Note: the PDK is modified. The flow below ran on IHP SG13G2 with a modified .lib file, in which the cells' delays, pin capacitances and power were randomly rescaled. The results are therefore not those of the original IHP SG13G2. The other PDK files (.lef, .gds, wire RC) are unchanged.

==> src/rtl/finv_arbiter.sv <==
// finv_arbiter: two-requester front end for a shared floating-point reciprocal
// pipe. Grants one operand per cycle, ships its mantissa to the pipe, and carries
// sign/exponent/class alongside so the returning normalised mantissa can be
// turned back into a full single-precision reciprocal for the right requester.
module finv_arbiter #(
    parameter int LATENCY = 4
) (
    input  logic        clk,
    input  logic        rstn,
    input  logic        req0_valid,
    input  logic [31:0] req0_x,
    output logic        req0_ready,
    input  logic        req1_valid,
    input  logic [31:0] req1_x,
    output logic        req1_ready,
    output logic        res0_valid,
    output logic [31:0] res0_y,
    output logic        res1_valid,
    output logic [31:0] res1_y,
    output logic [22:0] finv_m,
    input  logic [31:0] finv_res,
    output logic        busy
);

    typedef enum logic [1:0] {
        CLS_ZERO    = 2'd0,   // zero or denormal operand
        CLS_SPECIAL = 2'd1,   // infinity or NaN operand
        CLS_NORMAL  = 2'd2
    } cls_t;

    typedef struct packed {
        logic       id;
        logic       sign;
        logic [7:0] exp;
        cls_t       cls;
    } side_t;

    logic               r_ptr;
    logic [LATENCY-1:0] r_vld;
    side_t              r_side [LATENCY];
    logic [31:0]        r_y0;
    logic [31:0]        r_y1;

    logic               w_gnt0;
    logic               w_gnt1;
    logic               w_issue;
    logic [31:0]        w_x;
    side_t              w_side_in;
    side_t              w_last;
    logic               w_out_vld;
    logic signed [9:0]  w_out_exp;
    logic [31:0]        w_y;

    // Grant: sole valid requester wins; on contention the pointer decides.
    // NOTE: every output of a combinational block gets a default first, so no
    // path through the if/case leaves it unassigned and infers a latch.
    always_comb begin
        w_gnt0 = 1'b0;
        w_gnt1 = 1'b0;
        if (rstn) begin
            if (req0_valid && req1_valid) begin
                w_gnt0 = ~r_ptr;
                w_gnt1 = r_ptr;
            end else begin
                w_gnt0 = req0_valid;
                w_gnt1 = req1_valid;
            end
        end
    end

    assign req0_ready = w_gnt0;
    assign req1_ready = w_gnt1;
    assign w_issue    = w_gnt0 | w_gnt1;
    assign w_x        = w_gnt1 ? req1_x : req0_x;
    assign finv_m     = w_issue ? w_x[22:0] : 23'd0;

    // Classify the granted operand for the side pipeline.
    always_comb begin
        w_side_in      = '0;
        w_side_in.id   = w_gnt1;
        w_side_in.sign = w_x[31];
        w_side_in.exp  = w_x[30:23];
        if (w_x[30:23] == 8'h00)      w_side_in.cls = CLS_ZERO;
        else if (w_x[30:23] == 8'hFF) w_side_in.cls = CLS_SPECIAL;
        else                          w_side_in.cls = CLS_NORMAL;
    end

    // Priority pointer flips only after a contended grant.
    // NOTE: clocked state uses non-blocking assignments so every register sees
    // the pre-edge value of every other register, independent of block order.
    always_ff @(posedge clk or negedge rstn) begin
        if (!rstn)                          r_ptr <= 1'b0;
        else if (req0_valid && req1_valid)  r_ptr <= ~r_ptr;
    end

    // Valid bits of the side pipeline; reset drops everything in flight.
    always_ff @(posedge clk or negedge rstn) begin
        if (!rstn) begin
            r_vld <= '0;
        end else begin
            r_vld[0] <= w_issue;
            for (int i = 1; i < LATENCY; i++) r_vld[i] <= r_vld[i-1];
        end
    end

    // Side-pipeline payload, qualified everywhere by its valid bit.
    // NOTE: payload storage has no reset; it is only ever read under r_vld,
    // which is reset, so clearing the data would buy nothing.
    always_ff @(posedge clk) begin
        r_side[0] <= w_side_in;
        for (int i = 1; i < LATENCY; i++) r_side[i] <= r_side[i-1];
    end

    assign w_last    = r_side[LATENCY-1];
    assign w_out_vld = r_vld[LATENCY-1];
    assign w_out_exp = $signed({2'b00, finv_res[30:23]})
                     - $signed({2'b00, w_last.exp}) + 10'sd127;

    // Rebuild the reciprocal from the pipe mantissa and the carried operand.
    // The pipe result is positive for every legal operand, so folding its sign
    // in changes nothing for legal data.
    always_comb begin
        w_y = {w_last.sign ^ finv_res[31], 31'd0};
        case (w_last.cls)
            CLS_ZERO:    w_y = {w_last.sign, 8'hFF, 23'd0};
            CLS_SPECIAL: w_y = {w_last.sign, 31'd0};
            default: begin
                if (w_out_exp >= 10'sd1)
                    w_y = {w_last.sign ^ finv_res[31], w_out_exp[7:0], finv_res[22:0]};
            end
        endcase
    end

    assign res0_valid = w_out_vld & ~w_last.id;
    assign res1_valid = w_out_vld &  w_last.id;

    // Hold registers keep the last delivered result between pulses.
    always_ff @(posedge clk or negedge rstn) begin
        if (!rstn) begin
            r_y0 <= 32'd0;
            r_y1 <= 32'd0;
        end else begin
            if (res0_valid) r_y0 <= w_y;
            if (res1_valid) r_y1 <= w_y;
        end
    end

    assign res0_y = res0_valid ? w_y : r_y0;
    assign res1_y = res1_valid ? w_y : r_y1;
    assign busy   = |r_vld;

endmodule

==> config.mk <==
export PLATFORM = ihp-sg13g2
export DESIGN_NAME = finv_arbiter
export DESIGN_NICKNAME = d
export VERILOG_FILES = /design/src/rtl/finv_arbiter.sv
export SDC_FILE = /design/constraint.sdc
export NUM_CORES = 1
export LEC_CHECK = 0
export ABC_AREA = 1
export BUFFER_PORTS_ARGS = -buffer_cell sg13g2_buf_2
export CORE_MARGIN = 22
export CORE_UTILIZATION = 46
export DETAILED_ROUTE_END_ITERATION = 7
export LIB_FILES = /design/modified/sg13g2_stdcell_typ_1p20V_25C.lib
export PLACE_DENSITY = 0.78
export SETUP_SLACK_MARGIN = 0.02
export SLEW_MARGIN = 15
export SYNTH_ARGS = -nofsm -noshare
export SYNTH_HDL_FRONTEND = slang
export SYNTH_SLANG_ARGS = --single-unit
==> constraint.sdc <==
create_clock -name clk -period 1.8 [get_ports clk]
set_clock_uncertainty 0.2 [all_clocks]
set_input_delay 0.09 -clock clk [delete_from_list [all_inputs] [get_ports clk]]
set_output_delay 0.09 -clock clk [all_outputs]
set_load 0.01 [all_outputs]
==> ihp-sg13g2_excerpts/config.mk <==
# Some lines of ihp-sg13g2/config.mk
# A value set with ?= is a default, which the design's own settings replace.
export DONT_USE_CELLS += \
sg13g2_lgcp_1 \
sg13g2_sighold \
sg13g2_slgcp_1 \
sg13g2_dfrbp_2
export IO_PLACER_V ?= Metal2
export IO_PLACER_H ?= Metal3
export MIN_ROUTING_LAYER    ?= Metal2
export MAX_ROUTING_LAYER    ?= Metal5
==> ihp-sg13g2_excerpts/tech.lef <==
# Some lines of ihp-sg13g2/lef/sg13g2_tech.lef
LAYER Metal1
  TYPE ROUTING ;
  DIRECTION HORIZONTAL ;
  PITCH 0.42 ;
  WIDTH 0.16 ;
END Metal1
LAYER Metal2
  TYPE ROUTING ;
  DIRECTION VERTICAL ;
  PITCH 0.48 ;
  WIDTH 0.20 ;
END Metal2
LAYER Metal3
  TYPE ROUTING ;
  DIRECTION HORIZONTAL ;
  PITCH 0.42 ;
  WIDTH 0.20 ;
END Metal3
LAYER Metal4
  TYPE ROUTING ;
  DIRECTION VERTICAL ;
  PITCH 0.48 ;
  WIDTH 0.20 ;
END Metal4
LAYER Metal5
  TYPE ROUTING ;
  DIRECTION HORIZONTAL ;
  PITCH 0.42 ;
  WIDTH 0.20 ;
END Metal5
# Some lines of ihp-sg13g2/lef/sg13g2_stdcell.lef
SITE CoreSite
  CLASS CORE ;
  SIZE 0.48 BY 3.78 ;
END CoreSite
==> ihp-sg13g2_excerpts/setRC.tcl <==
# Some lines of ihp-sg13g2/setRC.tcl
# kohm/um and pF/um, for estimates until the routed wires are extracted.
set_layer_rc -layer Metal2 -resistance 2.53519E-03 -capacitance 1.69121E-04
set_layer_rc -layer Metal3 -resistance 1.54329E-03 -capacitance 1.82832E-04
set_layer_rc -layer Metal4 -resistance 6.31424E-04 -capacitance 1.66454E-04
set_layer_rc -layer Metal5 -resistance 6.84051E-04 -capacitance 8.57431E-05
set_wire_rc -signal -resistance 2.07259E-03 -capacitance 1.73072E-04
set_wire_rc -clock -resistance 2.48603E-03 -capacitance 1.44812E-04
==> ihp-sg13g2_excerpts/modified/cells.lib <==
/* modified .lib: these are not the original PDK's values */
/* Excerpt of the modified library that the flow read. Cells: for some kinds of gate, the type with
   the most total area after synthesis of the first run. It also covers part of the worst setup path
   after synthesis of the first run. Delay tables are given for some arcs of that path, cut to the
   rows and columns near its slews and loads. The other tables are samples, cut to their first index
   points. Other cells, attributes and tables are omitted. */
/* /design/modified/sg13g2_stdcell_typ_1p20V_25C.lib (modified) */
library (sg13g2_stdcell_typ_1p20V_25C) {
  delay_model : table_lookup;
  capacitive_load_unit (1,pf);
  leakage_power_unit : "1pW";
  time_unit : "1ns";
  voltage_unit : "1V";
  input_threshold_pct_fall : 50;
  input_threshold_pct_rise : 50;
  nom_voltage : 1.2;
  output_threshold_pct_fall : 50;
  output_threshold_pct_rise : 50;
  slew_lower_threshold_pct_fall : 20;
  slew_lower_threshold_pct_rise : 20;
  slew_upper_threshold_pct_fall : 80;
  slew_upper_threshold_pct_rise : 80;
  power_lut_template (POWER_7x7ds1) {
    variable_1 : input_transition_time;
    variable_2 : total_output_net_capacitance;
  }
  lu_table_template (TIMING_DELAY_7x7ds1) {
    variable_1 : input_net_transition;
    variable_2 : total_output_net_capacitance;
  }
  power_lut_template (passive_POWER_7x1ds1) {
    variable_1 : input_transition_time;
  }
  cell (sg13g2_a21oi_1) {
    area : 9.072;
    cell_leakage_power : 73.2653;
    pin (Y) {
      direction : "output";
      function : "!((A1*A2)+B1)";
      timing () {
        related_pin : "A1";
        timing_sense : negative_unate;
        timing_type : combinational;
        cell_rise (TIMING_DELAY_7x7ds1) {
          index_1 ("0.0186, 0.0966, 0.174");
          index_2 ("0.001, 0.0234, 0.039");
          values ( \
            "0.0469102, 0.178703, 0.268736", \
            "0.0726478, 0.211162, 0.301619", \
            "0.0867366, 0.238452, 0.33006" \
          );
        }
      }
      internal_power () {
        related_pin : "B1";
        rise_power (POWER_7x7ds1) {
          index_1 ("0.0186, 0.0966");
          index_2 ("0.001, 0.0234, 0.039");
          values ( \
            "0.00277802, 0.0033323, 0.00328117", \
            "0.00270439, 0.00302401, 0.00308351" \
          );
        }
      }
    }
    pin (A1) {
      direction : "input";
      capacitance : 0.00328517;
    }
    pin (A2) {
      direction : "input";
      capacitance : 0.00332394;
    }
    pin (B1) {
      direction : "input";
      capacitance : 0.00313734;
    }
  }
  cell (sg13g2_and2_1) {
    area : 9.072;
    cell_leakage_power : 66.0528;
    pin (X) {
      direction : "output";
      function : "(A*B)";
      timing () {
        related_pin : "A";
        timing_sense : positive_unate;
        timing_type : combinational;
        cell_rise (TIMING_DELAY_7x7ds1) {
          index_1 ("0.0186, 0.0966, 0.174");
          index_2 ("0.001, 0.0234");
          values ( \
            "0.0941424, 0.191816", \
            "0.139852, 0.238908", \
            "0.169848, 0.270077" \
          );
        }
      }
    }
    pin (A) {
      direction : "input";
      capacitance : 0.00213575;
    }
    pin (B) {
      direction : "input";
      capacitance : 0.00213034;
    }
  }
  cell (sg13g2_buf_1) {
    area : 7.2576;
    cell_leakage_power : 55.1585;
    pin (X) {
      direction : "output";
      function : "A";
    }
    pin (A) {
      direction : "input";
      capacitance : 0.00208232;
    }
  }
  cell (sg13g2_buf_8) {
    area : 23.5872;
    pin (X) {
      direction : "output";
      function : "A";
      timing () {
        related_pin : "A";
        timing_sense : positive_unate;
        timing_type : combinational;
        cell_rise (TIMING_DELAY_7x7ds1) {
          index_1 ("0.0966, 0.174, 0.3294");
          index_2 ("0.001, 0.1872");
          values ( \
            "0.0974256, 0.174403", \
            "0.123007, 0.202026", \
            "0.159998, 0.243658" \
          );
        }
      }
    }
    pin (A) {
      direction : "input";
      capacitance : 0.00788052;
    }
  }
  cell (sg13g2_dfrbpq_1) {
    area : 48.9888;
    cell_leakage_power : 209.312;
    pin (Q) {
      direction : "output";
      function : "IQ";
      timing () {
        related_pin : "CLK";
        timing_sense : non_unate;
        timing_type : rising_edge;
        cell_rise (TIMING_DELAY_7x7ds1) {
          index_1 ("0.0186, 0.0966, 0.174");
          index_2 ("0.001, 0.0234");
          values ( \
            "0.156312, 0.221556", \
            "0.193883, 0.259702", \
            "0.219552, 0.28525" \
          );
        }
      }
    }
    pin (CLK) {
      direction : "input";
      capacitance : 0.00310204;
      internal_power () {
        rise_power (passive_POWER_7x1ds1) {
          index_1 ("0.0186, 0.0966");
          values ( \
            "0.0118201, 0.0114067" \
          );
        }
      }
    }
    pin (D) {
      direction : "input";
      capacitance : 0.00158997;
    }
    pin (RESET_B) {
      direction : "input";
      capacitance : 0.00569706;
    }
    ff (IQ,IQN) {
      clear : "RESET_B'";
      clocked_on : "CLK";
      next_state : "D";
    }
  }
  cell (sg13g2_inv_1) {
    area : 5.4432;
    cell_leakage_power : 25.2013;
    pin (Y) {
      direction : "output";
      function : "!(A)";
      timing () {
        related_pin : "A";
        timing_sense : negative_unate;
        timing_type : combinational;
        cell_rise (TIMING_DELAY_7x7ds1) {
          index_1 ("0.0186, 0.0966, 0.174");
          index_2 ("0.001, 0.0234, 0.039");
          values ( \
            "0.0217986, 0.0899907, 0.135825", \
            "0.0422234, 0.135022, 0.182683", \
            "0.0524269, 0.170692, 0.223911" \
          );
        }
      }
    }
    pin (A) {
      direction : "input";
      capacitance : 0.0025807;
    }
  }
  cell (sg13g2_mux2_1) {
    area : 18.144;
    cell_leakage_power : 152.73;
    pin (X) {
      direction : "output";
      function : "(!S*A0)+(S*A1)";
      timing () {
        related_pin : "A0";
        timing_sense : positive_unate;
        timing_type : combinational;
        cell_rise (TIMING_DELAY_7x7ds1) {
          index_1 ("0.0186, 0.0966, 0.174");
          index_2 ("0.001, 0.0234, 0.039");
          values ( \
            "0.129086, 0.244473, 0.317002", \
            "0.187112, 0.303043, 0.375729", \
            "0.226598, 0.343989, 0.416909" \
          );
        }
      }
    }
    pin (A0) {
      direction : "input";
      capacitance : 0.00264152;
    }
    pin (A1) {
      direction : "input";
      capacitance : 0.00274038;
    }
    pin (S) {
      direction : "input";
      capacitance : 0.00479779;
    }
  }
  cell (sg13g2_nand2_2) {
    area : 10.8864;
    cell_leakage_power : 125.264;
    pin (Y) {
      direction : "output";
      function : "!(A*B)";
      timing () {
        related_pin : "B";
        timing_sense : negative_unate;
        timing_type : combinational;
        cell_fall (TIMING_DELAY_7x7ds1) {
          index_1 ("0.0966, 0.174, 0.3294, 0.6408");
          index_2 ("0.001, 0.0468");
          values ( \
            "0.0665324, 0.197377", \
            "0.0820425, 0.233975", \
            "0.101428, 0.294061", \
            "0.126613, 0.387997" \
          );
        }
      }
    }
    pin (A) {
      direction : "input";
      capacitance : 0.00581528;
    }
    pin (B) {
      direction : "input";
      capacitance : 0.00594166;
    }
  }
  cell (sg13g2_nor2_1) {
    area : 7.2576;
    cell_leakage_power : 33.1694;
    pin (Y) {
      direction : "output";
      function : "!(A+B)";
      timing () {
        related_pin : "A";
        timing_sense : negative_unate;
        timing_type : combinational;
        cell_rise (TIMING_DELAY_7x7ds1) {
          index_1 ("0.0186, 0.0966, 0.174");
          index_2 ("0.001, 0.0234");
          values ( \
            "0.0666972, 0.274938", \
            "0.104321, 0.324424", \
            "0.124764, 0.367602" \
          );
        }
      }
      internal_power () {
        related_pin : "B";
        rise_power (POWER_7x7ds1) {
          index_1 ("0.0186, 0.0966, 0.174");
          index_2 ("0.001, 0.0234");
          values ( \
            "0.0029629, 0.00351708", \
            "0.00285225, 0.00318111", \
            "0.00305664, 0.00315177" \
          );
        }
      }
    }
    pin (A) {
      direction : "input";
      capacitance : 0.0026758;
    }
    pin (B) {
      direction : "input";
      capacitance : 0.00256877;
    }
  }
  cell (sg13g2_o21ai_1) {
    area : 9.072;
    cell_leakage_power : 72.1848;
    pin (Y) {
      direction : "output";
      function : "!((A1+A2)*B1)";
      timing () {
        related_pin : "A1";
        timing_sense : negative_unate;
        timing_type : combinational;
        cell_rise (TIMING_DELAY_7x7ds1) {
          index_1 ("0.0186, 0.0966, 0.174");
          index_2 ("0.001, 0.0234, 0.039");
          values ( \
            "0.114967, 0.384638, 0.569292", \
            "0.163999, 0.440375, 0.625516", \
            "0.19588, 0.488076, 0.673894" \
          );
        }
      }
    }
    pin (A1) {
      direction : "input";
      capacitance : 0.003911;
    }
    pin (A2) {
      direction : "input";
      capacitance : 0.0038751;
    }
    pin (B1) {
      direction : "input";
      capacitance : 0.00372317;
    }
  }
  cell (sg13g2_or4_1) {
    area : 14.5152;
    cell_leakage_power : 52.1258;
    pin (X) {
      direction : "output";
      function : "(A+B+C+D)";
      timing () {
        related_pin : "A";
        timing_sense : positive_unate;
        timing_type : combinational;
        cell_rise (TIMING_DELAY_7x7ds1) {
          index_1 ("0.0186, 0.0966");
          index_2 ("0.001, 0.0234");
          values ( \
            "0.111457, 0.226365", \
            "0.182539, 0.297195" \
          );
        }
      }
    }
    pin (A) {
      direction : "input";
      capacitance : 0.00269136;
    }
    pin (B) {
      direction : "input";
      capacitance : 0.00259704;
    }
    pin (C) {
      direction : "input";
      capacitance : 0.00256297;
    }
    pin (D) {
      direction : "input";
      capacitance : 0.00247758;
    }
  }
  cell (sg13g2_tiehi) {
    area : 7.2576;
    cell_leakage_power : 41.2269;
    pin (L_HI) {
      direction : "output";
      function : "1";
    }
  }
  cell (sg13g2_xnor2_1) {
    area : 14.5152;
    cell_leakage_power : 132.442;
    pin (Y) {
      direction : "output";
      function : "!(A^B)";
      timing () {
        related_pin : "A";
        timing_sense : non_unate;
        timing_type : combinational;
        cell_rise (TIMING_DELAY_7x7ds1) {
          index_1 ("0.0186, 0.0966");
          index_2 ("0.001, 0.0234");
          values ( \
            "0.0870338, 0.298264", \
            "0.1311, 0.349733" \
          );
        }
      }
    }
    pin (A) {
      direction : "input";
      capacitance : 0.00640884;
    }
    pin (B) {
      direction : "input";
      capacitance : 0.00580067;
    }
  }
}
The following results are with the modified .lib, not the original.
# The excerpt's cells in the synthesized netlist of the first run
[synth_cells_by_type]
columns = ["cell", "n", "area_um2"]
rows = [
  ["dfrbpq_1", 117, 5731.7],
  ["a21oi_1", 115, 1043.3],
  ["nor2_1", 65, 471.7],
  ["nand2_2", 33, 359.3],
  ["inv_1", 48, 261.3],
  ["buf_1", 20, 145.2],
  ["xnor2_1", 10, 145.2],
  ["mux2_1", 7, 127.0],
  ["buf_8", 3, 70.8],
  ["or4_1", 1, 14.5],
  ["and2_1", 1, 9.1],
  ["o21ai_1", 1, 9.1],
  ["tiehi", 1, 7.3],
  ["other types (12)", 68, 660.4],
  ["total", 490, 9055.7],
]

# Worst setup path after synthesis of the first run, arc by arc
# No wires, ideal clock.
[synth_path_start]
kind = "reg2reg"
launch_clk_at_ns = 0.0000
[synth_arcs]
columns = ["cell", "pins", "edges", "input_slew_ns", "load_pF", "cell_delay_ns", "t_out_ns"]
rows = [
  ["dfrbpq_1", "CLK->Q", "rise->rise", 0.0000, 0.0088, 0.1700, 0.1700],
  ["xnor2_1", "A->Y", "rise->rise", 0.0471, 0.0152, 0.2391, 0.4092],
  ["nand2_2", "B->Y", "rise->fall", 0.2480, 0.0087, 0.1201, 0.5292],
  ["nand2_2", "A->Y", "fall->rise", 0.0746, 0.0059, 0.0496, 0.5788],
  ["nand2_2", "A->Y", "rise->fall", 0.0420, 0.0087, 0.0603, 0.6391],
  ["nand2_2", "A->Y", "fall->rise", 0.0626, 0.0117, 0.0575, 0.6966],
  ["nand2_2", "A->Y", "rise->fall", 0.0508, 0.0087, 0.0634, 0.7601],
  ["nand2_2", "A->Y", "fall->rise", 0.0699, 0.0059, 0.0481, 0.8081],
  ["nand2_2", "A->Y", "rise->fall", 0.0421, 0.0089, 0.0608, 0.8690],
  ["nand2_1", "A->Y", "fall->rise", 0.0636, 0.0059, 0.0599, 0.9289],
  ["nand2_2", "A->Y", "rise->fall", 0.0518, 0.0153, 0.0821, 1.0110],
  ["nand3_1", "A->Y", "fall->rise", 0.0840, 0.0157, 0.1136, 1.1245],
  ["nand2_2", "B->Y", "rise->fall", 0.1039, 0.0094, 0.0922, 1.2167],
  ["a21oi_2", "A1->Y", "fall->rise", 0.0562, 0.0240, 0.1248, 1.3415],
  ["buf_8", "A->X", "rise->rise", 0.1270, 0.0617, 0.1328, 1.4743],
  ["a21oi_2", "A1->Y", "rise->fall", 0.0497, 0.0066, 0.0598, 1.5341],
  ["a21oi_1", "A1->Y", "fall->rise", 0.1233, 0.0116, 0.1451, 1.6792],
]
[synth_path_end]
arrival_ns = 1.6792
required_ns = 1.4487
setup_slack_ns = -0.2305

The following results are with the modified .lib, not the original.
==> results.py, run 1 <==
metrics = {
    "pwr": {
        "power.sequential.fraction_pct": 34.4,
        "power_switching_share_pct": 18.2,
        "p_switching_mw": 2.61,
        "power_density_mw_per_mm2": 909,
        "clock_network_power_share_pct": 40.7,
        "combPwrFrac_pct": 24.9,
        "p_leak_nw": 223,
        "power_mw": 14.4,
        "vdd.ir_drop.worst_mv": 9.94,
        "p_int_mw": 11.8,
    },
    "min_path": {
        "holdCritPathClass": "register to register",
    },
    "drt": {
        "route.layer.metal2.wl_mm": 13.9,
        "detail_route.first_pass.iterations": 4,
        "finalWirelength_mm": 25.6,
        "wl_per_cell_um": 25.4,
        "first_iter_violations": 248,
        "metal3RoutedLength_mm": 11.0,
        "post-route-drc-count": 0,
        "num_vias": 5079,
        "metal4_routed_wirelength_um": 710,
        "number_of_routed_nets_with_antenna_violations": 0,
        "avgViaCountPerCell": 5.05,
    },
    "run_status": {
        "outcome": "complete, but fails checks",
        "violations": "negative hold slack, max-fanout violations, negative setup slack",
    },
    "logic_synthesis": {
        "synth_top_cell_area_share_pct": 63.3,
        "synth_seq_cells": 117,
        "seq_area_frac_synth_pct": 63.3,
        "synth_area_leaders": "sg13g2_dfrbpq_1 63%, sg13g2_a21oi_1 12%, sg13g2_nor2_1 5.2%",
        "postSynthAreaPerCell_um2": 18.5,
        "syn_area_mm2": 0.00906,
        "synth-simple-area-share_pct": 14.2,
        "synth.largest_area_cell": "sg13g2_dfrbpq_1",
        "synth_ff_type": "sg13g2_dfrbpq_1",
        "synth.yosys.warnings": 1,
        "synth_xor_xnor_area_share_pct": 2.40,
        "muxShareOfSynthArea_pct": 1.40,
        "synth-compound-area-share_pct": 13.3,
        "synth_cell_type_count": 25,
        "synthesis.instances": 490,
        "combinational_family_with_the_most_area_after_synthesis": "simple AND/OR/NAND/NOR gates",
    },
    "setup_path": {
        "worst-path-buf-inv": 6,
        "timing_worst_setup_path_type": "register to output port",
        "crit_path_frequent_cell": "sg13g2_nand2_2",
        "critical_path.max_stage_delay_ns": 0.20,
        "cp_cell_sequence": "inv_2, nand2_2, inv_2, a21oi_2, inv_2, nand2_2, nand2_2, nand2_2, nand2_2, nand2_2, nand2_2, nand2_2, nand2_2, nand2_2, nand3_1, nand2_2, a21oi_2, buf_2, buf_8, a21oi_2, a21oi_2, buf_2",
        "cp.required_ns": 1.51,
        "cp_slowest_cell": "sg13g2_nand3_1",
        "worstPathArrival_ns": 2.27,
        "cp_top_family": "simple AND/OR/NAND/NOR gates",
        "nature_of_the_critical_path_endpoint": "output port",
        "start_kind": "register",
        "crit_fanout": 7,
    },
    "layout": {
        "fillers": 621,
        "layout.cells.most_common_list": "202 x sg13g2_buf_2, 135 x sg13g2_buf_1, 114 x sg13g2_dfrbpq_1",
        "layout.area.seq_mm2": 0.00574,
        "fraction_of_final_layout_cells_sized_beyond_drive_strength_1_pct": 41.1,
        "area_added_between_synthesis_and_finish_pct": 74.6,
        "num-nets-final": 1097,
        "multi_input_comb_area_mm2": 0.00326,
        "antenna-diode-count": 0,
        "commonest_non_fill_non_tap_cell_in_the_layout": "sg13g2_buf_2",
    },
    "sta": {
        "timing.fmax_mhz": 390,
        "final.period_utilization_pct": 142,
        "timing.slew.headroom_pct": 88.0,
        "finalSetupViolations": 124,
        "unrepaired_setup_endpoints_after_global_routing": "true",
        "slew_viol_final": 0,
        "hold_viol": 1,
        "fanout_violations": 1,
        "slew_at_the_pin_closest_to_its_max_slew_limit_ns": 0.302,
        "finalWorstPathRequiredPeriod_ns": 2.56,
        "post-route-worst-setup-slack_ns": -0.764,
        "final.hold.worst_slack_ns": -0.000447,
    },
    "job": {
        "timing.max_cap.violations": 0,
    },
    "grt": {
        "grt_start_max_net_pins": 17,
        "groute.usage.overall_pct": 10.2,
        "number_of_antenna_violations_at_the_first_check_in_global_routing": 0,
        "first_global_vias": 5378,
        "grt-ovfl-total": 0,
        "grt_pass1_wl_mm": 38.8,
    },
    "floorplan": {
        "tap_cells": 0,
        "dieHeight_um": 184,
        "effective_utilization_at_floorplan_pct": 47.5,
        "core_area_mm2": 0.0191,
        "num_io_pins": 192,
        "die_w_um": 184,
        "num_rows": 36,
        "fp.dieArea_mm2": 0.0340,
    },
    "clock_network": {
        "htreeDepth": 5,
        "clock_edge_transition_at_the_registers_on_the_reported_setup_and_hold_paths_ns": 0.03,
        "cts_num_sinks": 117,
        "cts_made_buffers": 49,
        "clockBufferDepth": 3,
        "clk_latency_ns": 0.37,
        "cts_tree": "done",
        "cts-root-buf": "sg13g2_buf_8",
    },
    "placement": {
        "detailedPlace.worstSlack_ns": -0.358,
        "gp_congestion": 0.630,
        "placement.io_buffers": 191,
        "detailed_place_hpwl_mm": 17.1,
    },
}
[synth_stat cells, types with 3 or more instances]
cell / instances
sg13g2_dfrbpq_1: 117
sg13g2_a21oi_1: 115
sg13g2_nor2_1: 65
sg13g2_inv_1: 48
sg13g2_nand2_2: 33
sg13g2_nand2_1: 28
sg13g2_buf_1: 20
sg13g2_xnor2_1: 10
sg13g2_a21oi_2: 9
sg13g2_nand3_1: 8
sg13g2_mux2_1: 7
sg13g2_nand2b_1: 7
sg13g2_xor2_1: 5
sg13g2_buf_8: 3
[sequential cells by signal, indices dropped and copies added (netlist names)]
signal / flops
r_side: 48
r_y0: 32
r_y1: 32
r_vld: 4
r_ptr: 1
[metrics by stage]
stage | area [um^2] | TNS, ns | util (%) | std cells
after global routing | 15800 | -92.09 | 82.9 | 1006
after floorplan | 9740 | -15.70 | - | 537
after CTS | 15500 | -57.35 | 81.5 | 992
after global placement | 12100 | -21.21 | 63.2 | 798
final | 15800 | -67.79 | 82.9 | 1006
after detailed placement | 12100 | -35.89 | 63.2 | 798
[timing repair]
item / 4_1_cts / 5_1_grt
pin swaps: 14 / 19
setup endpoints to repair: 137 / 144
hold endpoints to repair: 90 / 3
hold buffers: 77 / 3
setup buffers: 75 / 28
gates resized for setup: 30 / 35
[area by class of cell]
type	count	area share [%]
flip-flops and latches	117	36.3
multi-input cells	301	20.6
tie cells	48	2.20
repair buffers	432	28.7
inverters	48	1.72
clock buffers	60	10.5
[layer usage]
layer / part of all wire (%) / global-route usage [%] / up-vias
Metal1: - / - / 2666
Metal4: 2.8 / 0.307 / 0
Metal5: 0 / 0 / -
Metal3: 43 / 15.4 / 113
Metal2: 54 / 26.3 / 2300
[path summary, 6_finish.rpt]
check / startpoint / to / slack, ns / cells past startpoint
worst max-delay path: r_side[3][3] / res0_y[28] / -0.76 / 22
worst min-delay path: r_side[0][0] / r_side[1][0] / -0.0004 / 0
worst max register to register: r_side[3][4] / r_y1[14] / -0.73 / 23
worst min register to register: r_side[0][0] / r_side[1][0] / -0.0004 / 0
max in group asynchronous: rstn / r_y0[13] / 0.81 / 4
min in group asynchronous: rstn / r_y0[15] / 0.14 / 3
[worst reg2reg max path, stage delays in order (launching register included)]
cell and delay, ns:
sg13g2_dfrbpq_2 0.19, sg13g2_xnor2_1 0.18, sg13g2_nand2_2 0.11, sg13g2_nand2_2 0.05, sg13g2_nand2_2 0.07, sg13g2_nand2_2 0.07, sg13g2_nand2_2 0.07, sg13g2_nand2_2 0.05
sg13g2_nand2_2 0.11, sg13g2_nand2_2 0.08, sg13g2_nand2_2 0.10, sg13g2_nand3_1 0.13, sg13g2_nand2_2 0.09, sg13g2_a21oi_2 0.09, sg13g2_buf_8 0.12, sg13g2_buf_8 0.09
sg13g2_nand2_2 0.07, sg13g2_a21oi_2 0.09, sg13g2_buf_2 0.09, sg13g2_buf_1 0.06, sg13g2_buf_1 0.07, sg13g2_buf_1 0.07, sg13g2_buf_1 0.08, sg13g2_buf_1 0.07
[power groups by stage]
stage | registers [mW] | clock network (mW) | logic, mW
global placement | 4.93 | 0 | 2.60
global route | 4.99 | 6.03 | 3.84
finish | 4.94 | 5.84 | 3.58
floorplan | 4.90 | 0 | 1.30
CTS | 4.93 | 5.87 | 3.34
detailed placement | 4.96 | 0 | 2.66
[logic make-up (layout without fill, tap and decap cells)]
kind of cell / Yosys count / count (layout)
other: 1 / 48
multiplexers: 7 / 7
XOR/XNOR: 15 / 15
buffers and inverters: 71 / 540
flip-flops: 117 / 117
AND/OR/NAND/NOR: 152 / 152
AO/OA/AOI/OAI: 127 / 127
Note: power is estimated with default switching activity, not from simulation.
==> run 2, diff against run 1 <==
--- a/config.mk
+++ b/config.mk
@@ -10,6 +10,7 @@
 export CORE_MARGIN = 22
 export CORE_UTILIZATION = 46
 export DETAILED_ROUTE_END_ITERATION = 7
+export GPL_ROUTABILITY_DRIVEN = 1
 export LIB_FILES = /design/modified/sg13g2_stdcell_typ_1p20V_25C.lib
 export PLACE_DENSITY = 0.78
 export SETUP_SLACK_MARGIN = 0.02
==> constraint.sdc (replaced) <==
create_clock -name clk -period 1.8 [get_ports clk]
set_clock_uncertainty 0.2 [all_clocks]
set_input_delay 0.09 -clock clk [delete_from_list [all_inputs] [get_ports clk]]
set_output_delay 0.09 -clock clk [all_outputs]
set_load 0.1 [all_outputs]
The following results are with the modified .lib, not the original.
==> run 2 against run 1 <==
Effect of this change:
- the flow still finishes with violations (negative hold slack, max-fanout violations, negative setup slack)
- count of clock-buffer cells in the layout is the same
- critical path depth shrank 2
- sequential share of layout area decreased by 2.8 points
- fmax is 8.9% lower
- utilization up 6.8 points
- clock power grew 2%
- total power increased by 32%
- cell area is 8.2% higher
- register-to-register slack better by 0.08 ns
- global-route usage is 1.7 points higher
- flip-flop and latch count did not move
- die area unchanged
- largest cell class unchanged
==> results.py, run 2 (same netlist as run 1, synthesis figures left out) <==
metrics = {
    "run_status": {
        "outcome": "complete, but fails checks",
        "violations": "negative hold slack, max-fanout violations, negative setup slack",
    },
    "clock_network": {
        "cts-root-buf": "sg13g2_buf_8",
        "htreeDepth": 5,
        "clk_latency_ns": 0.37,
        "clock_edge_transition_at_the_registers_on_the_reported_setup_and_hold_paths_ns": 0.03,
        "clockBufferDepth": 3,
        "cts_num_sinks": 117,
        "cts_tree": "done",
        "cts_made_buffers": 49,
    },
    "layout": {
        "antenna-diode-count": 0,
        "fraction_of_final_layout_cells_sized_beyond_drive_strength_1_pct": 45.8,
        "final_cell_count_without_fillers": 1001,
        "fillers": 459,
        "reg.largest.list": "r_side x48, r_y0 x32, r_y1 x32",
        "largest_register_ffs": 48,
        "area_added_between_synthesis_and_finish_pct": 89.0,
        "fin_area_mm2": 0.0171,
        "num-nets-final": 1092,
        "layout.cells.most_common_list": "139 x sg13g2_buf_2, 129 x sg13g2_buf_8, 114 x sg13g2_dfrbpq_1",
        "commonest_non_fill_non_tap_cell_in_the_layout": "sg13g2_buf_2",
        "largest_reg_by_ff_count": "r_side",
    },
    "sta": {
        "slew_at_the_pin_closest_to_its_max_slew_limit_ns": 0.352,
        "timing.fmax_mhz": 355,
        "tns_ns": -94.61,
        "final.hold.worst_slack_ns": -0.00604,
        "finalSetupViolations": 124,
        "post-route-worst-setup-slack_ns": -1.02,
        "finalWorstPathRequiredPeriod_ns": 2.82,
        "final.period_utilization_pct": 156,
        "hold_viol": 2,
        "unrepaired_setup_endpoints_after_global_routing": "true",
        "timing.slew.headroom_pct": 86.0,
        "fanout_violations": 1,
        "slew_viol_final": 0,
    },
    "drt": {
        "avgViaCountPerCell": 5.79,
        "num_vias": 5796,
        "wl_per_cell_um": 32.0,
        "post-route-drc-count": 0,
        "number_of_routed_nets_with_antenna_violations": 0,
        "finalWirelength_mm": 32.0,
        "first_iter_violations": 417,
        "detail_route.first_pass.iterations": 5,
    },
    "setup_path": {
        "timing_worst_setup_path_type": "register to output port",
        "nature_of_the_critical_path_endpoint": "output port",
        "worstPathArrival_ns": 2.53,
        "crit_fanout": 3,
        "start_kind": "register",
        "cp.required_ns": 1.51,
    },
    "pwr": {
        "power_density_mw_per_mm2": 1110,
        "p_leak_nw": 196,
        "vdd.ir_drop.worst_mv": 21.2,
    },
    "floorplan": {
        "num_io_pins": 192,
        "die_w_um": 184,
        "effective_utilization_at_floorplan_pct": 47.5,
        "dieHeight_um": 184,
        "tap_cells": 0,
        "num_rows": 36,
        "fp.dieArea_mm2": 0.0340,
        "core_area_mm2": 0.0191,
    },
    "placement": {
        "placed_cells_incl_taps": 815,
        "detailed_place_hpwl_mm": 18.2,
        "placement.io_buffers": 191,
        "dp_area_mm2": 0.0135,
        "gp_congestion": 0.629,
    },
    "grt": {
        "number_of_antenna_violations_at_the_first_check_in_global_routing": 0,
        "groute.usage.overall_pct": 11.8,
        "first_global_vias": 5628,
        "grt-ovfl-total": 0,
        "grt_pass1_wl_mm": 43.9,
        "grt_start_max_net_pins": 17,
    },
    "min_path": {
        "holdCritPathClass": "register to register",
    },
    "job": {
        "timing.max_cap.violations": 0,
    },
}
==> run 2: cell count changes in the layout (fill, tap and decap cells not counted), sizes merged <==
cell / before / now
dlygate4sd2: 1 / 2
dlygate4sd3: 75 / 73
buf: 416 / 412
==> run 2: routing by layer <==
metal | routed length (um) | vias up | part of all wire, % | track usage (%)
Metal5 | 33 | - | 0.10 | 0
Metal4 | 2420 | 8 | 7.6 | 1.01
Metal3 | 12400 | 338 | 39 | 16.1
Metal2 | 17100 | 2792 | 54 | 32.3
Metal1 | - | 2658 | - | -
==> run 2: final timing paths <==
check	from	to	slack, ns	cells after the start
min in group asynchronous	rstn	r_y0[27]	0.47	3
max in group asynchronous	rstn	r_y0[8]	0.11	6
max reg2reg	r_side[3][4]	r_y1[9]	-0.65	20
max	r_side[3][4]	res0_y[30]	-1.02	20
min	r_side[0][5]	r_side[1][5]	-0.006	0
min reg2reg	r_side[0][5]	r_side[1][5]	-0.006	0
==> run 2: per-stage QoR <==
stage / setup WS, ns / power (mW) / util (%) / hold WS (ns)
global route: -1.18 / 19.3 / 89.7 / -0.00230
finish: -1.02 / 18.9 / 89.7 / -0.00604
CTS: -0.763 / 18.4 / 88.0 / 0.000205
floorplan: -0.569 / 8.70 / - / -0.0158
detailed placement: -0.389 / 12.0 / 70.5 / -0.0152
global placement: -0.296 / 11.9 / 70.5 / -0.0155
==> run 2: layout make-up <==
type,count,area (um^2),share of cell area (%)
Clock buffer,60,1660,9.72
Multi-Input combinational cell,301,3380,19.8
Sequential cell,117,5740,33.5
Timing Repair Buffer,427,5710,33.4
Inverter,48,274,1.60
Tie cell,48,348,2.04
==> run 2: power by group <==
group | switching, mW | internal [mW] | total, mW
registers | 0.176 | 4.80 | 4.98
clock network | 1.11 | 4.81 | 5.93
logic | 4.20 | 3.83 | 8.03
total | 5.49 | 13.4 | 18.9
==> run 2: critical path: stages, from the launching register on <==
cell	delay, ns
sg13g2_dfrbpq_2	0.20
sg13g2_xnor2_1	0.19
sg13g2_nand2_2	0.12
sg13g2_nand2_2	0.05
sg13g2_nand2_2	0.07
sg13g2_nand2_2	0.08
sg13g2_nand2_2	0.09
sg13g2_nand2_2	0.07
sg13g2_nand2_2	0.08
sg13g2_buf_2	0.11
sg13g2_nand2_2	0.06
sg13g2_nand3_1	0.12
sg13g2_inv_1	0.08
sg13g2_nand2_2	0.08
sg13g2_nand2_2	0.07
sg13g2_nand3_1	0.16
sg13g2_nand3_1	0.13
sg13g2_nand2_2	0.11
sg13g2_nand2_2	0.06
sg13g2_nand2_2	0.09
sg13g2_buf_8	0.13
==> run 2: what timing repair did <==
item | in CTS | in global routing
hold buffers | 74 | 4
pin swaps | 20 | 33
resized for setup | 36 | 55
setup buffers | 54 | 45
endpoints found under the setup margin | 147 | 165
endpoints found under the hold margin | 90 | 4
==> run 3, diff against run 2 <==
--- a/config.mk
+++ b/config.mk
@@ -7,12 +7,14 @@
 export LEC_CHECK = 0
 export ABC_AREA = 1
 export BUFFER_PORTS_ARGS = -buffer_cell sg13g2_buf_2
+export CELL_PAD_IN_SITES_DETAIL_PLACEMENT = 1
+export CELL_PAD_IN_SITES_GLOBAL_PLACEMENT = 2
 export CORE_MARGIN = 22
-export CORE_UTILIZATION = 46
+export CORE_UTILIZATION = 29
 export DETAILED_ROUTE_END_ITERATION = 7
 export GPL_ROUTABILITY_DRIVEN = 1
 export LIB_FILES = /design/modified/sg13g2_stdcell_typ_1p20V_25C.lib
-export PLACE_DENSITY = 0.78
+export PLACE_DENSITY_LB_ADDON = 0.1
 export SETUP_SLACK_MARGIN = 0.02
 export SLEW_MARGIN = 15
 export SYNTH_ARGS = -nofsm -noshare
The following results are with the modified .lib, not the original.
==> run 3 against run 2 <==
Effect of this change:
- critical path depth down 4
- the flow finishes with violations (max-fanout violations, negative setup slack)
- clock power down 1%
- via count down 15%
==> results.py, run 3 (same netlist as run 1, synthesis figures left out) <==
metrics = {
    "run_status": {
        "outcome": "complete, but fails checks",
        "violations": "max-fanout violations, negative setup slack",
    },
    "pwr": {
        "p_int_mw": 13.4,
        "power.sequential.fraction_pct": 26.5,
        "power_density_mw_per_mm2": 1070,
        "power_switching_share_pct": 27.8,
        "combPwrFrac_pct": 41.9,
        "p_leak_nw": 592,
        "vdd.ir_drop.worst_mv": 9.09,
        "clock_network_power_share_pct": 31.6,
        "p_switching_mw": 5.16,
    },
    "drt": {
        "first_iter_violations": 127,
        "number_of_routed_nets_with_antenna_violations": 0,
        "wl_per_cell_um": 25.9,
        "avgViaCountPerCell": 4.80,
        "post-route-drc-count": 0,
        "finalWirelength_mm": 26.5,
        "detail_route.first_pass.iterations": 4,
        "metal4_routed_wirelength_um": 211,
        "route.layer.metal2.wl_mm": 14.0,
        "topRoutingLayerUsed": "Metal4",
        "metal3RoutedLength_mm": 12.2,
        "num_vias": 4904,
    },
    "layout": {
        "final_standard_cell_utilization_of_the_core_pct": 56.6,
        "layout.cells.most_common_list": "142 x sg13g2_buf_1, 129 x sg13g2_buf_8, 116 x sg13g2_buf_2",
        "layout.area.seq_mm2": 0.00574,
        "multi_input_comb_area_mm2": 0.00337,
        "num-nets-final": 1113,
        "largest_reg_by_ff_count": "r_side",
        "reg.largest.list": "r_side x48, r_y0 x32, r_y1 x32",
        "commonest_non_fill_non_tap_cell_in_the_layout": "sg13g2_buf_1",
        "fillers": 1947,
        "final_cell_count_without_fillers": 1022,
        "area_added_between_synthesis_and_finish_pct": 91.4,
        "antenna-diode-count": 0,
        "largest_register_ffs": 48,
        "fraction_of_final_layout_cells_sized_beyond_drive_strength_1_pct": 42.5,
    },
    "grt": {
        "grt-ovfl-total": 0,
        "grt_pass1_wl_mm": 39.7,
        "grt_start_max_net_pins": 17,
        "number_of_antenna_violations_at_the_first_check_in_global_routing": 0,
        "first_global_vias": 5537,
        "groute.usage.overall_pct": 7.35,
    },
    "sta": {
        "final.hold.worst_slack_ns": 0.00237,
        "post-route-worst-setup-slack_ns": -0.746,
        "fanout_violations": 1,
        "hold_viol": 0,
        "finalSetupViolations": 124,
        "final.period_utilization_pct": 141,
        "timing.fmax_mhz": 393,
        "slew_viol_final": 0,
        "unrepaired_setup_endpoints_after_global_routing": "true",
        "timing.slew.headroom_pct": 88.9,
        "finalWorstPathRequiredPeriod_ns": 2.55,
        "slew_at_the_pin_closest_to_its_max_slew_limit_ns": 0.279,
    },
    "placement": {
        "placement.io_buffers": 191,
        "gp_congestion": 0.634,
        "placed_cells_incl_taps": 807,
        "detailed_place_hpwl_mm": 19.5,
        "detailedPlace.worstSlack_ns": -0.431,
    },
    "floorplan": {
        "num_io_pins": 192,
        "num_rows": 46,
        "tap_cells": 0,
        "effective_utilization_at_floorplan_pct": 29.6,
        "die_w_um": 221,
        "fp.dieArea_mm2": 0.0487,
        "dieHeight_um": 221,
        "core_area_mm2": 0.0306,
    },
    "clock_network": {
        "cts-root-buf": "sg13g2_buf_8",
        "clock_edge_transition_at_the_registers_on_the_reported_setup_and_hold_paths_ns": 0.03,
        "cts_tree": "done",
        "clockBufferDepth": 3,
        "cts_made_buffers": 49,
        "clk_latency_ns": 0.37,
        "cts_num_sinks": 117,
        "htreeDepth": 5,
    },
    "min_path": {
        "holdCritPathClass": "register to register",
        "hold_path_startpoint": "r_vld[1]",
        "hold_end": "r_vld[2]",
        "holdPathStages": 0,
    },
    "setup_path": {
        "worst_r2r_startpoint": "r_side[3][4]",
        "timing_worst_setup_path_type": "register to output port",
        "cp.required_ns": 1.51,
        "start_kind": "register",
        "nature_of_the_critical_path_endpoint": "output port",
        "rrSetupSlack_ns": -0.49,
        "worstPathArrival_ns": 2.26,
        "r2r_end": "r_y0[28]",
        "reg2reg_depth": 18,
        "crit_path_frequent_cell": "sg13g2_buf_1",
        "crit_fanout": 7,
        "critical_path.max_stage_delay_ns": 0.19,
        "cp_slowest_cell": "sg13g2_xnor2_1",
        "cp_cell_sequence": "xnor2_1, buf_1, buf_1, buf_1, xnor2_1, nor3_2, nand3_1, inv_1, nand2_2, nand2_2, a21oi_2, buf_1, buf_8, a21oi_2, a21oi_2, buf_8",
    },
    "job": {
        "timing.max_cap.violations": 0,
    },
}
[run 3: changes by cell type in the layout (fill, tap and decap cells not counted), moves of 2 or more]
cell and delta:
sg13g2_dlygate4sd3_1 +5, sg13g2_buf_2 -23, sg13g2_inv_2 -4, sg13g2_buf_4 +3, sg13g2_buf_1 +32, sg13g2_dlygate4sd2_1 +2, sg13g2_nor2b_2 -2, sg13g2_inv_1 +4
sg13g2_nor2b_1 +2
[run 3: worst max path at each step]
stage / start / to / slack [ns] / cells after the start
2_1_floorplan: r_side[3][4] / r_y0[23] / -0.57 / 16
3_3_place_gp: finv_res[24] / res0_y[30] / -0.37 / 23
5_1_grt: r_side[3][4] / res1_y[30] / -0.97 / 19
6_report: r_side[3][4] / res0_y[28] / -0.75 / 16
4_1_cts: r_side[3][4] / res1_y[12] / -0.79 / 18
3_5_place_dp: r_side[3][4] / res1_y[12] / -0.43 / 18
[run 3: repair_timing]
item                                    CTS  global route
pin swaps                                18            28
resized for setup                        33            35
endpoints found under the hold margin    96             4
hold buffers                             80             3
endpoints found under the setup margin  145           150
setup buffers                            42            35
[run 3: final cells by class]
cell class,instances,area share [%]
tie cells,48,2.01
inverters,48,1.54
flip-flops and latches,117,33.1
repair buffers,448,34.3
clock buffers,60,9.60
multi-input cells,301,19.4
[run 3: power by group through the flow]
stage	sequential (mW)	combinational [mW]	clock, mW
6_report	4.93	7.78	5.87
3_5_place_dp	4.95	7.03	0
3_3_place_gp	4.93	6.98	0
5_1_grt	4.98	8.09	6.07
4_1_cts	4.92	7.59	5.91
2_1_floorplan	4.92	3.78	0
[run 3: layer usage]
layer | GRT usage, % | vias up
Metal1 | - | 2695
Metal2 | 17.6 | 2184
Metal3 | 12.2 | 25
Metal4 | 0.0915 | 0
Metal5 | 0 | -
[run 3: metrics by stage]
step                total power, mW  area [um^2]  TNS, ns
global route                   19.1        17300   -88.58
detailed placement             12.0        13500   -41.73
floorplan                      8.70         9870   -56.10
CTS                            18.4        16900   -65.16
global placement               11.9        13500   -34.56
finish                         18.6        17300   -62.72
[run 3: worst max-delay path: cells and delay by family, from the launching register on]
kind	cells	cell delay [ns]
and+or+nand+nor	4	0.40
buffers and inverters	7	0.62
xor gates and xnor gates	2	0.38
DFF	1	0.18
AOI/OAI and AO/OA	3	0.29
